$ cat src/rtl/rr_arbiter_if.sv
// rr_arbiter_if: request/grant bundle between requesters and the round-robin arbiter.
//   req          requester -> arbiter, per-requester request level
//   grant_ack    requester -> arbiter, single-cycle "current grant finished" pulse
//   grant        arbiter -> requester, one-hot grant vector
//   grant_index  arbiter -> requester, binary index of the granted requester
//   grant_valid  arbiter -> requester, high while a grant is active
interface rr_arbiter_if #(
    parameter int N  = 4,
    parameter int LN = (N > 1) ? $clog2(N) : 1
);
    logic [N-1:0]  req;
    logic          grant_ack;
    logic [N-1:0]  grant;
    logic [LN-1:0] grant_index;
    logic          grant_valid;

    modport master (output req, grant_ack, input grant, grant_index, grant_valid);
    modport slave  (input req, grant_ack, output grant, grant_index, grant_valid);
endinterface

$ cat src/rtl/rr_arbiter.sv
// rr_arbiter: registered round-robin arbiter for N requesters with optional grant locking.
//   clk    rising-edge clock
//   rst_n  asynchronous active-low reset
//   bus    rr_arbiter_if slave: req/grant_ack in, grant/grant_index/grant_valid out
module rr_arbiter #(
    parameter int N    = 4,
    parameter int LOCK = 1,
    localparam int LN  = (N > 1) ? $clog2(N) : 1
) (
    input logic   clk,
    input logic   rst_n,
    rr_arbiter_if.slave bus
);
    typedef enum logic {IDLE, GRANTED} state_t;

    state_t        state_q, state_d;
    logic [N-1:0]  grant_q, grant_d, mask_q, mask_d, rest, rel_mask;
    logic [LN-1:0] idx_q, idx_d;
    logic [N:0]    rel_span;
    logic [LN:0]   pick_idle, pick_rel;
    logic          release_now;

    // Returns {found, winner}: lowest masked request if any, else lowest request.
    function automatic logic [LN:0] pick(input logic [N-1:0] r, input logic [N-1:0] m);
        logic [N-1:0]  masked;
        logic [LN-1:0] lo_m, lo_r;
        masked = r & m;
        lo_m = '0;
        lo_r = '0;
        for (int i = N - 1; i >= 0; i--) begin
            if (masked[i]) lo_m = LN'(i);
            if (r[i]) lo_r = LN'(i);
        end
        return {|r, (|masked) ? lo_m : lo_r};
    endfunction

    // Mask after releasing idx_q: only bits strictly above it; N+1 bits so index N-1 wraps to 0.
    assign rel_span    = ((N + 1)'(2) << idx_q) - (N + 1)'(1);
    assign rel_mask    = ~rel_span[N-1:0];
    assign rest        = bus.req & ~grant_q;
    assign pick_idle   = pick(bus.req, mask_q);
    assign pick_rel    = pick(rest, rel_mask);
    assign release_now = (state_q == GRANTED) && ((LOCK == 0) || bus.grant_ack || !bus.req[idx_q]);

    always_comb begin
        state_d = state_q;
        grant_d = grant_q;
        idx_d   = idx_q;
        mask_d  = mask_q;
        if (state_q == IDLE) begin
            if (pick_idle[LN]) begin
                state_d = GRANTED;
                idx_d   = pick_idle[LN-1:0];
                grant_d = N'(1) << pick_idle[LN-1:0];
            end
        end else if (release_now) begin
            mask_d  = rel_mask;
            state_d = pick_rel[LN] ? GRANTED : IDLE;
            idx_d   = pick_rel[LN] ? pick_rel[LN-1:0] : '0;
            grant_d = pick_rel[LN] ? N'(1) << pick_rel[LN-1:0] : '0;
        end
    end

    always_ff @(posedge clk or negedge rst_n) begin
        if (!rst_n) begin
            state_q <= IDLE;
            grant_q <= '0;
            idx_q   <= '0;
            mask_q  <= '1;
        end else begin
            state_q <= state_d;
            grant_q <= grant_d;
            idx_q   <= idx_d;
            mask_q  <= mask_d;
        end
    end

    assign bus.grant       = grant_q;
    assign bus.grant_index = idx_q;
    assign bus.grant_valid = (state_q == GRANTED);
endmodule

$ cat src/flat_wrapper.sv
// flat-port wrapper written by rule: the top's interface ports become plain ports
module rr_arbiter_flat 
#(
    parameter int N    = 4,
    parameter int LOCK = 1,
    localparam int LN  = (N > 1) ? $clog2(N) : 1
)
  (clk, rst_n, bus_req, bus_grant_ack, bus_grant, bus_grant_index, bus_grant_valid);
  rr_arbiter_if #(.N(N)) bus_i ();
  input logic clk;
  input logic rst_n;
  input wire logic [$bits(bus_i.req)-1:0] bus_req;
  input wire logic [$bits(bus_i.grant_ack)-1:0] bus_grant_ack;
  output wire logic [$bits(bus_i.grant)-1:0] bus_grant;
  output wire logic [$bits(bus_i.grant_index)-1:0] bus_grant_index;
  output wire logic [$bits(bus_i.grant_valid)-1:0] bus_grant_valid;
  assign bus_i.req = bus_req;
  assign bus_i.grant_ack = bus_grant_ack;
  assign bus_grant = bus_i.grant;
  assign bus_grant_index = bus_i.grant_index;
  assign bus_grant_valid = bus_i.grant_valid;
  rr_arbiter #(.N(N), .LOCK(LOCK)) u_core (.clk(clk), .rst_n(rst_n), .bus(bus_i));
endmodule
$ cat config.mk
export PLATFORM = ihp-sg13g2
export DESIGN_NAME = rr_arbiter_flat
export DESIGN_NICKNAME = d
export VERILOG_FILES = /design/src/rtl/rr_arbiter_if.sv /design/src/rtl/rr_arbiter.sv /design/src/flat_wrapper.sv
export SDC_FILE = /design/constraint.sdc
export NUM_CORES = 1
export LEC_CHECK = 0
export BUFFER_PORTS_ARGS = -buffer_cell sg13g2_buf_2
export CORE_AREA = 35 35 98 101
export CTS_CLUSTER_SIZE = 6
export DETAILED_ROUTE_END_ITERATION = 8
export DIE_AREA = 0 0 133 136
export HOLD_SLACK_MARGIN = 0.1
export PLACE_DENSITY_LB_ADDON = 0.15
export SLEW_MARGIN = 5
export SYNTH_ARGS = -nofsm -noshare
export SYNTH_HDL_FRONTEND = slang
export SYNTH_SLANG_ARGS = --single-unit
$ cat constraint.sdc
create_clock -name clk -period 1.6 [get_ports clk]
set_clock_uncertainty 0.2 [all_clocks]
set_input_delay 0.16 -clock clk [delete_from_list [all_inputs] [get_ports clk]]
set_output_delay 0.16 -clock clk [all_outputs]
set_load 0.005 [all_outputs]
==> results of run 1 <==
-- cells by family (layout without fill, tap and decap cells) --
kind of cell,Yosys count,count (layout),synth area share (%)
compound gates,24,24,18.1
flops,11,11,40.6
simple gates,47,47,32.2
mux,3,3,5.61
buf+inv,7,31,3.56
-- metrics by stage --
stage / utilization (%) / power (uW)
global placement: 38.4 / 1060
CTS: 40.5 / 1160
finish: 40.8 / 1160
global route: 40.8 / 1230
floorplan: - / 896
detailed placement: 38.4 / 1050
-- final cells by class --
class,count,share of cell area [%]
clock inverter,1,0.351
inverter,6,2.11
clock buffer,3,1.75
timing repair buffer,21,13.3
sequential,11,34.7
multi-input combinational,74,47.7
-- critical path, stage by stage --
cell and delay, ps:
dlygate4sd3_1 360, buf_2 110, mux4_1 200, nor2b_2 100, a21o_1 160, nand3b_1 130
o21ai_1 100, a21o_1 90
-- timing repair --
action                                  CTS  global route
hold buffers                              3             0
setup buffers                             0             1
resized for setup                         0             1
endpoints found under the hold margin     4             0
endpoints found under the setup margin    0             3
-- where the power goes --
part | switching [uW] | total [uW] | internal (uW)
Sequential | 67.5 | 574 | 506
Clock | 66.0 | 106 | 39.6
Combinational | 236 | 482 | 246
Total | 369 | 1160 | 792
-- worst max-delay path by stage --
stage	slack [ps]	cells past startpoint	to	from
after floorplan	310	6	u_core.bus.grant[0]	u_core.bus.grant_index[0]
after global placement	130	6	u_core.bus.grant_index[1]	u_core.bus.grant_index[0]
after detailed placement	130	6	u_core.bus.grant_index[1]	u_core.bus.grant_index[0]
after CTS	40	8	u_core.bus.grant_index[1]	bus_req[1]
after global routing	5	8	u_core.bus.grant[0]	bus_req[1]
final	60	8	u_core.bus.grant[0]	bus_req[1]
-- routing by layer --
layer | wire length [um] | GRT usage, % | up-vias
Metal5 | 0 | 0 | -
Metal4 | 65 | 0 | 0
Metal3 | 1320 | 3.65 | 16
Metal2 | 1530 | 5.22 | 327
Metal1 | - | - | 372
-- state kept, by name, summed over array words and instances (netlist names) --
signal	cells
u_core.mask_q	4
u_core.bus.grant	4
u_core.bus.grant_valid	1
u_core.bus.grant_index	2
-- Yosys cell counts --
master,count
a21oi_1,6
mux4_1,1
and2_1,2
a221oi_1,1
a22oi_1,3
nand2_1,8
nand4_1,1
buf_4,1
a21o_1,3
nand3b_1,2
dfrbpq_1,11
nor3_1,1
nor2b_1,8
o21ai_1,11
or2_1,5
nand3_1,2
and3_1,1
inv_1,6
nor2_1,6
nor2b_2,3
nand2b_1,7
mux2_1,2
nor4_1,1
==> impl_results.md, run 1 <==
* Crit Reg-Reg Endpoint: u_core.bus.grant[0]
* Class of the worst hold path: input port to register
* DR vias/cell at between 6 and 7
* Largest net degree at the start of global routing at 9
* Commonest non-fill, non-tap cell in the layout: buf_2
* Status: finished, final reports clean
* Max Fclk at 648 MHz
* Total Neg Setup Slack at 0 ps
* Worst path required time at 1460 ps
* Post-Syn Instances at between 90 and 100
* Total die area at about 18000 sq um
* Final slew viol count at 0
* Slew @ Worst Pin at around 250 ps
* Worst VDD drop at a little over 6000 uV
* H-Tree Depth at 1
* First-pass GRT wire length at approximately 4500 um
* Worst hold endpoint: u_core.mask_q[3]
* Nets at 124
* Clock slew at reported path FFs at ~70 ps
* Final Cell Area at ~1600 sq um
* Port bufs at 13
* Worst Hold Slack at roughly 110 ps
* Total gr overflow at 0
* Synth Cell Area at between 1000 and 1500 sq um
* Yosys top cell area share at approximately two fifths
* Area of the multi-input gates at 740 sq um
* Global placement routability congestion at slightly below 0.5
* P per Cell Area at roughly 750 nW/um^2
* Drt pass-1 iters at 4
* Hold Crit Depth at 4
* Bufs on Longest Clock Path at 2
* Final Hold Viols at 0
* FF-to-FF path depth at 6
* Placed cell count at between 100 and 150
* Starting density of the core at approximately a third
* Fraction of the yosys area taken by sequential cells at about two fifths
* Yosys reg bits at 11
* Antenna-violating nets left at 0
* Critical R2R Launch: u_core.bus.grant_index[0]
* Path type of the worst setup path: input port to register
* Drt initial violations at 27
* Register cell area after layout at between 500 and 600 sq um
* Placed cell area at 1460 sq um
* Clock root buffer: buf_2
* Synth area leaders: dfrbpq_1, o21ai_1, nor2b_1, nand2b_1, nand2_1
* Via count at about 700
* Max-fanout violation count at 0
* # DRC at 0
* IO Count at 14
* Antenna diodes at 0
* Final HPWL DP at 2340 um
* Final setup viols at 0
* Synth unique cells at 23
* Fin crit share at 96.4%
* Final non-filler cell total at around 120
* Gr usage total at under 10%
* Synth area leader: dfrbpq_1
* Wirelength, routed at 2920 um
* Max_cap viols at 0
* Final Worst Setup Slack at 56.9 ps
* Die Y at roughly 140 um
* Worst-Skew Late Latency at 170 ps
* Commonest cells after routing, fill and taps aside: buf_2, o21ai_1, dfrbpq_1
* CTS Sinks at 11
* Crit. End Element: register
* Setup WS pre-CTS at ~130 ps
* Syn_area_per_cell at ~14 sq um
* Post-layout min period at 1540 ps
* Inserted Clock Buffers at 3
* Share of cells above drive strength 1 at 18.1%
* Avg WL per Cell at about 25 um
* Vias in the first global route at 730
* Number of fill cells at between 200 and 300
* Leakage power at roughly 0.14 uW
* Initial antenna violation count at 0
* CORE AREA at between 3000 and 4000 sq um
* Core Rows at 16
* Tap Cells at 0
* CTS tree: built
* CP Data Arrival Time at 1400 ps
* RSZ-0062 raised after global routing: no
* Slew margin rel. at between 90% and 100%
* CP Max Fanout at 7
* Syn-to-layout area delta at 17.0%
* Mapped Nets at 99
* Hold_sp: bus_grant_ack
* Reg2Reg Setup Slack at 120 ps
* Chip width at between 100 and 150 um
* CP startpoint kind: input port
* Yosys warns at 1
Note: power is estimated with default switching activity, not from simulation.
==> run 2: changes to the inputs <==
==> constraint.sdc (replaced) <==
create_clock -name clk -period 1.6 [get_ports clk]
set_clock_uncertainty 0.2 [all_clocks]
set_input_delay 0.16 -clock clk [delete_from_list [all_inputs] [get_ports clk]]
set_output_delay 0.16 -clock clk [all_outputs]
set_load 0.1 [all_outputs]
==> impl_results.md, run 2 (synthesized netlist as in run 1, its figures left out) <==
* Antenna diodes at 0 (unchanged)
* FF-to-FF path depth at 6 (unchanged)
* Commonest cells after routing, fill and taps aside: buf_2, o21ai_1, dfrbpq_1 (unchanged)
* Max-fanout violation count at 0 (unchanged)
* Fin crit share at 95.8% (was 96.4%)
* Total gr overflow at 0 (unchanged)
* Bufs on Longest Clock Path at 2 (unchanged)
* Inserted Clock Buffers at 3 (unchanged)
* Wirelength, routed at 3080 um (was 2920 um)
* RSZ-0062 raised after global routing: no (unchanged)
* Number of fill cells at 263 (was 260)
* Worst VDD drop at 4200 uV (was 6080 uV)
* CORE AREA at 3800 sq um (unchanged)
* CP Data Arrival Time at 1400 ps (about the same)
* CTS Sinks at 11 (unchanged)
* H-Tree Depth at 1 (unchanged)
* Largest net degree at the start of global routing at 9 (unchanged)
* Gr usage total at 2.31% (was 2.18%)
* Syn-to-layout area delta at 16.4% (was 17.0%)
* Final Hold Viols at 0 (unchanged)
* Setup WS pre-CTS at 150 ps (was 133 ps)
* Class of the worst hold path: register to register (was input port to register)
* Path type of the worst setup path: input port to register (unchanged)
* Final Worst Setup Slack at 67.7 ps (was 56.9 ps)
* CTS tree: built (unchanged)
* Die Y at 136 um (unchanged)
* P per Cell Area at 894 nW/um^2 (was 749 nW/um^2)
* CP startpoint kind: input port (unchanged)
* Chip width at 133 um (unchanged)
* Worst path required time at 1470 ps (was 1460 ps)
* Global placement routability congestion at 0.481 (about the same)
* Clock slew at reported path FFs at 80 ps (was 70 ps)
* Final slew viol count at 0 (unchanged)
* CP Max Fanout at 7 (unchanged)
* Total Neg Setup Slack at 0 ps (unchanged)
* Core Rows at 16 (unchanged)
* DR vias/cell at 6.11 (was 6.16)
* Post-layout min period at 1530 ps (was 1540 ps)
* Initial antenna violation count at 0 (unchanged)
* Via count at 703 (was 715)
* Worst-Skew Late Latency at 170 ps (about the same)
* # DRC at 0 (unchanged)
* Clock root buffer: buf_2 (unchanged)
* Max_cap viols at 0 (unchanged)
* Drt initial violations at 36 (was 27)
* Status: finished, final reports clean (unchanged)
* Vias in the first global route at 705 (was 730)
* Starting density of the core at 34.9% (unchanged)
* Max Fclk at 653 MHz (was 648 MHz)
* IO Count at 14 (unchanged)
* Hold Crit Depth at 2 (was 4)
* Nets at 123 (was 124)
* Port bufs at 13 (unchanged)
* Slew margin rel. at 88.3% (was 90.1%)
* Drt pass-1 iters at 4 (unchanged)
* First-pass GRT wire length at 4670 um (was 4460 um)
* Tap Cells at 0 (unchanged)
* Crit. End Element: register (unchanged)
* Avg WL per Cell at 26.8 um (was 25.2 um)
* Worst Hold Slack at 112 ps (was 105 ps)
* Commonest non-fill, non-tap cell in the layout: buf_2 (unchanged)
* Total die area at 18100 sq um (unchanged)
* Leakage power at 0.145 uW (about the same)
* Antenna-violating nets left at 0 (unchanged)
* Final setup viols at 0 (unchanged)
* Power Total at 1380 uW (was 1160 uW)
* Slew @ Worst Pin at 292 ps (was 248 ps)
* Final HPWL DP at 2480 um (was 2340 um)
* Share of cells above drive strength 1 at 18.3% (was 18.1%)
run 2: changes by cell type in the layout (fill, tap and decap cells not counted), sizes merged:
cell | previous run | this run
buf | 21 | 20
run 2: critical path: stages:
cell           delay (ps)
dlygate4sd3_1         360
buf_2                 110
mux4_1                190
nor2b_2                90
a21o_1                180
nand3b_1              130
o21ai_1               100
a21o_1                 80
run 2: through the flow:
stage / utilization [%] / std cells / cell area (sq um)
finish: 40.6 / 115 / 1540
detailed placement: 38.4 / 108 / 1460
CTS: 40.6 / 115 / 1540
global placement: 38.4 / 108 / 1460
floorplan: - / 92 / 1330
global route: 40.6 / 115 / 1540
run 2: layout make-up:
| cell class | count | area, sq um | area share (%) |
|---|---|---|---|
| multi-input cells | 74 | 740 | 47.9 |
| clock inverters | 1 | 5.44 | 0.353 |
| repair buffers | 20 | 198 | 12.8 |
| clock buffers | 3 | 27.2 | 1.76 |
| inverters | 6 | 32.7 | 2.12 |
| flip-flops and latches | 11 | 541 | 35.0 |
run 2: repair_timing:
item | 4_1_cts | 5_1_grt
setup endpoints to repair | 0 | 3
setup buffers | 0 | 0
endpoints found under the hold margin | 4 | 0
gates resized for setup | 0 | 1
hold buffers | 3 | 0
run 2: report_power, final:
group / switching, uW / internal, uW / total, uW
Sequential: 68.5 / 509 / 577
Clock: 66.5 / 39.6 / 106
Combinational: 455 / 243 / 698
Total: 590 / 791 / 1380
run 2: worst paths after layout:
check | from | to | slack (ps)
max in group asynchronous | rst_n | u_core.bus.grant[2] | 540
min reg2reg | u_core.bus.grant[2] | u_core.bus.grant[2] | 110
min in group asynchronous | rst_n | u_core.bus.grant_valid | 340
max reg2reg | u_core.bus.grant_index[0] | u_core.bus.grant[0] | 190
min | u_core.bus.grant[2] | u_core.bus.grant[2] | 110
max | bus_req[1] | u_core.bus.grant[0] | 70
run 2: per-layer routing:
metal	up-vias	wire (um)	track usage, %
Metal1	371	-	-
Metal4	0	34	0
Metal5	-	0	0
Metal3	12	1360	3.71
Metal2	320	1680	5.78
==> run 3: changes to the inputs <==
CORE_AREA = 18 18 81 84   (was 35 35 98 101)
DIE_AREA = 0 0 99 102   (was 0 0 133 136)
clock period = 1.26 ns   (was 1.6 ns; I/O delays follow)
==> impl_results.md, run 3 (synthesized netlist as in run 1, its figures left out) <==
* Final Cell Area at 1790 sq um (was 1540 sq um)
* Port bufs at 13 (unchanged)
* Chip width at 99 um (was 133 um)
* Wirelength, routed at 2850 um (was 3080 um)
* Reg2Reg Setup Slack at -30 ps (was 190 ps)
* Final HPWL DP at 2250 um (was 2480 um)
* Worst-Skew Late Latency at 170 ps (about the same)
* Class of the worst hold path: input port to register (was register to register)
* Most used routing layer: Metal2 (unchanged)
* Number of fill cells at 272 (was 263)
* Clock slew at reported path FFs at 70 ps (was 80 ps)
* Drt initial violations at 69 (was 36)
* P per Cell Area at 1080 nW/um^2 (was 894 nW/um^2)
* Leakage power at 0.145 uW (about the same)
* Max-fanout violation count at 0 (unchanged)
* Clock root buffer: buf_2 (unchanged)
* Antenna diodes at 0 (unchanged)
* Total die area at 10100 sq um (was 18100 sq um)
* Inserted Clock Buffers at 3 (unchanged)
* Fin crit share at 103%
* Starting density of the core at 33.1% (was 34.9%)
* Crit. End Element: register (unchanged)
* Worst path required time at 1100 ps (was 1470 ps)
* # DRC at 0 (unchanged)
* Max_cap viols at 0 (unchanged)
* CP Max Fanout at 5 (was 7)
* Critical R2R Launch: u_core.bus.grant_index[0] (unchanged)
* Share of cells above drive strength 1 at 29.1% (was 18.3%)
* Total gr overflow at 0 (unchanged)
* Metal3 usage at 6.87% (was 3.71%)
* CP Data Arrival Time at 1130 ps (was 1400 ps)
* Avg WL per Cell at 21.3 um (was 26.8 um)
* RSZ-0062 raised after global routing: yes (was no)
* Power Total at 1930 uW (was 1380 uW)
* Total Neg Setup Slack at -124 ps (was 0 ps)
* Crit Reg-Reg Endpoint: u_core.bus.grant_index[0] (was u_core.bus.grant[0])
* GR Layer Usage Metal4 at 0.188% (was 0%)
* Commonest cells after routing, fill and taps aside: buf_2, buf_1, o21ai_1 (was buf_2, o21ai_1, dfrbpq_1)
* Drt pass-1 iters at 4 (unchanged)
* Path type of the worst setup path: register to register (was input port to register)
* Slew @ Worst Pin at 216 ps (was 292 ps)
* Gr usage total at 4.21% (was 2.31%)
* Post-layout min period at approximately 1300 ps
* Final Hold Viols at 0 (unchanged)
* FF-to-FF path depth at 6 (unchanged)
* Max Fclk at just under 800 MHz
* First-pass GRT wire length at 4670 um (unchanged)
* Tap Cells at 0 (unchanged)
* Final setup viols at 5 (was 0)
* Grt Metal2 use at 10.1% (was 5.78%)
* CTS Sinks at 11 (unchanged)
* Initial antenna violation count at 0 (unchanged)
* Global placement routability congestion at 0.454 (was 0.481)
* Hold Crit Depth at 4 (was 2)
* Core Rows at 17 (was 16)
* Vias in the first global route at 757 (was 705)
* CP startpoint: u_core.bus.grant_index[0] (was bus_req[1])
* Bufs on Longest Clock Path at 2 (unchanged)
* CP Capture Point: u_core.bus.grant_index[0] (was u_core.bus.grant[0])
* Worst VDD drop at 6810 uV (was 4200 uV)
* Setup WS pre-CTS at -27.6 ps (was 150 ps)
* CORE AREA at 4010 sq um (was 3800 sq um)
* CTS tree: built (unchanged)
* Nets at 142 (was 123)
* DR vias/cell at 5.59 (was 6.11)
* Slew margin rel. at 91.4% (was 88.3%)
* Register cell area after layout at 552 sq um (was 541 sq um)
* IO Count at 14 (unchanged)
* Via count at 749 (was 703)
* Worst Hold Slack at 102 ps (was 112 ps)
* Die Y at 102 um (was 136 um)
* Syn-to-layout area delta at 35.0% (was 16.4%)
* Status: finished with violations (was finished, final reports clean)
* Largest net degree at the start of global routing at 9 (unchanged)
* Final Worst Setup Slack at -34.9 ps (was 67.7 ps)
* H-Tree Depth at 1 (unchanged)
* Failing checks: setup timing
* CP startpoint kind: register (was input port)
* Final slew viol count at 0 (unchanged)
* Antenna-violating nets left at 0 (unchanged)
* Placed cell area at 1570 sq um (was 1460 sq um)
* Commonest non-fill, non-tap cell in the layout: buf_2 (unchanged)
* Area of the multi-input gates at 780 sq um (was 740 sq um)
-- run 3: cell type report --
class | instances | area share (%)
multi-input combinational | 74 | 43.6
sequential | 11 | 30.8
timing repair buffer | 39 | 22.0
inverter | 6 | 1.82
clock buffer | 3 | 1.52
clock inverter | 1 | 0.304
-- run 3: routing by layer --
layer | up-vias | wire length, um
Metal2 | 327 | 1470
Metal4 | 0 | 97
Metal1 | 409 | -
Metal3 | 13 | 1280
Metal5 | - | 0
-- run 3: worst min-delay path by stage --
stage                        startpoint                      to  slack, ps
floorplan                         rst_n        u_core.mask_q[0]         20
global placement    u_core.bus.grant[3]     u_core.bus.grant[3]         90
detailed placement     u_core.mask_q[0]        u_core.mask_q[0]        100
CTS                          bus_req[0]  u_core.bus.grant_valid        100
global route                 bus_req[0]  u_core.bus.grant_valid        130
finish                       bus_req[0]  u_core.bus.grant_valid        100
-- run 3: through the flow --
step	utilization, %	std cells
2_1_floorplan	-	92
3_3_place_gp	39.2	119
3_5_place_dp	39.2	119
4_1_cts	41.5	126
5_1_grt	44.7	134
6_report	44.7	134
-- run 3: critical path, cell delays in order, from the launching register on --
cell and delay (ps):
dfrbpq_2 220, mux4_1 230, nor2b_2 90, a21o_2 150, buf_4 90, buf_8 80, o21ai_1 110
-- run 3: power by group --
group          switching, uW  internal [uW]
Sequential              64.9            659
Combinational            632            441
Clock                   84.2           50.3
Total                    781           1150
-- run 3: timing repair --
item                                    in CTS  in global routing
hold buffers                                 3                  0
resized for setup                            3                  7
pin swaps                                    1                  6
hold endpoints to repair                    10                  0
endpoints found under the setup margin       5                  7
setup buffers                                0                  8
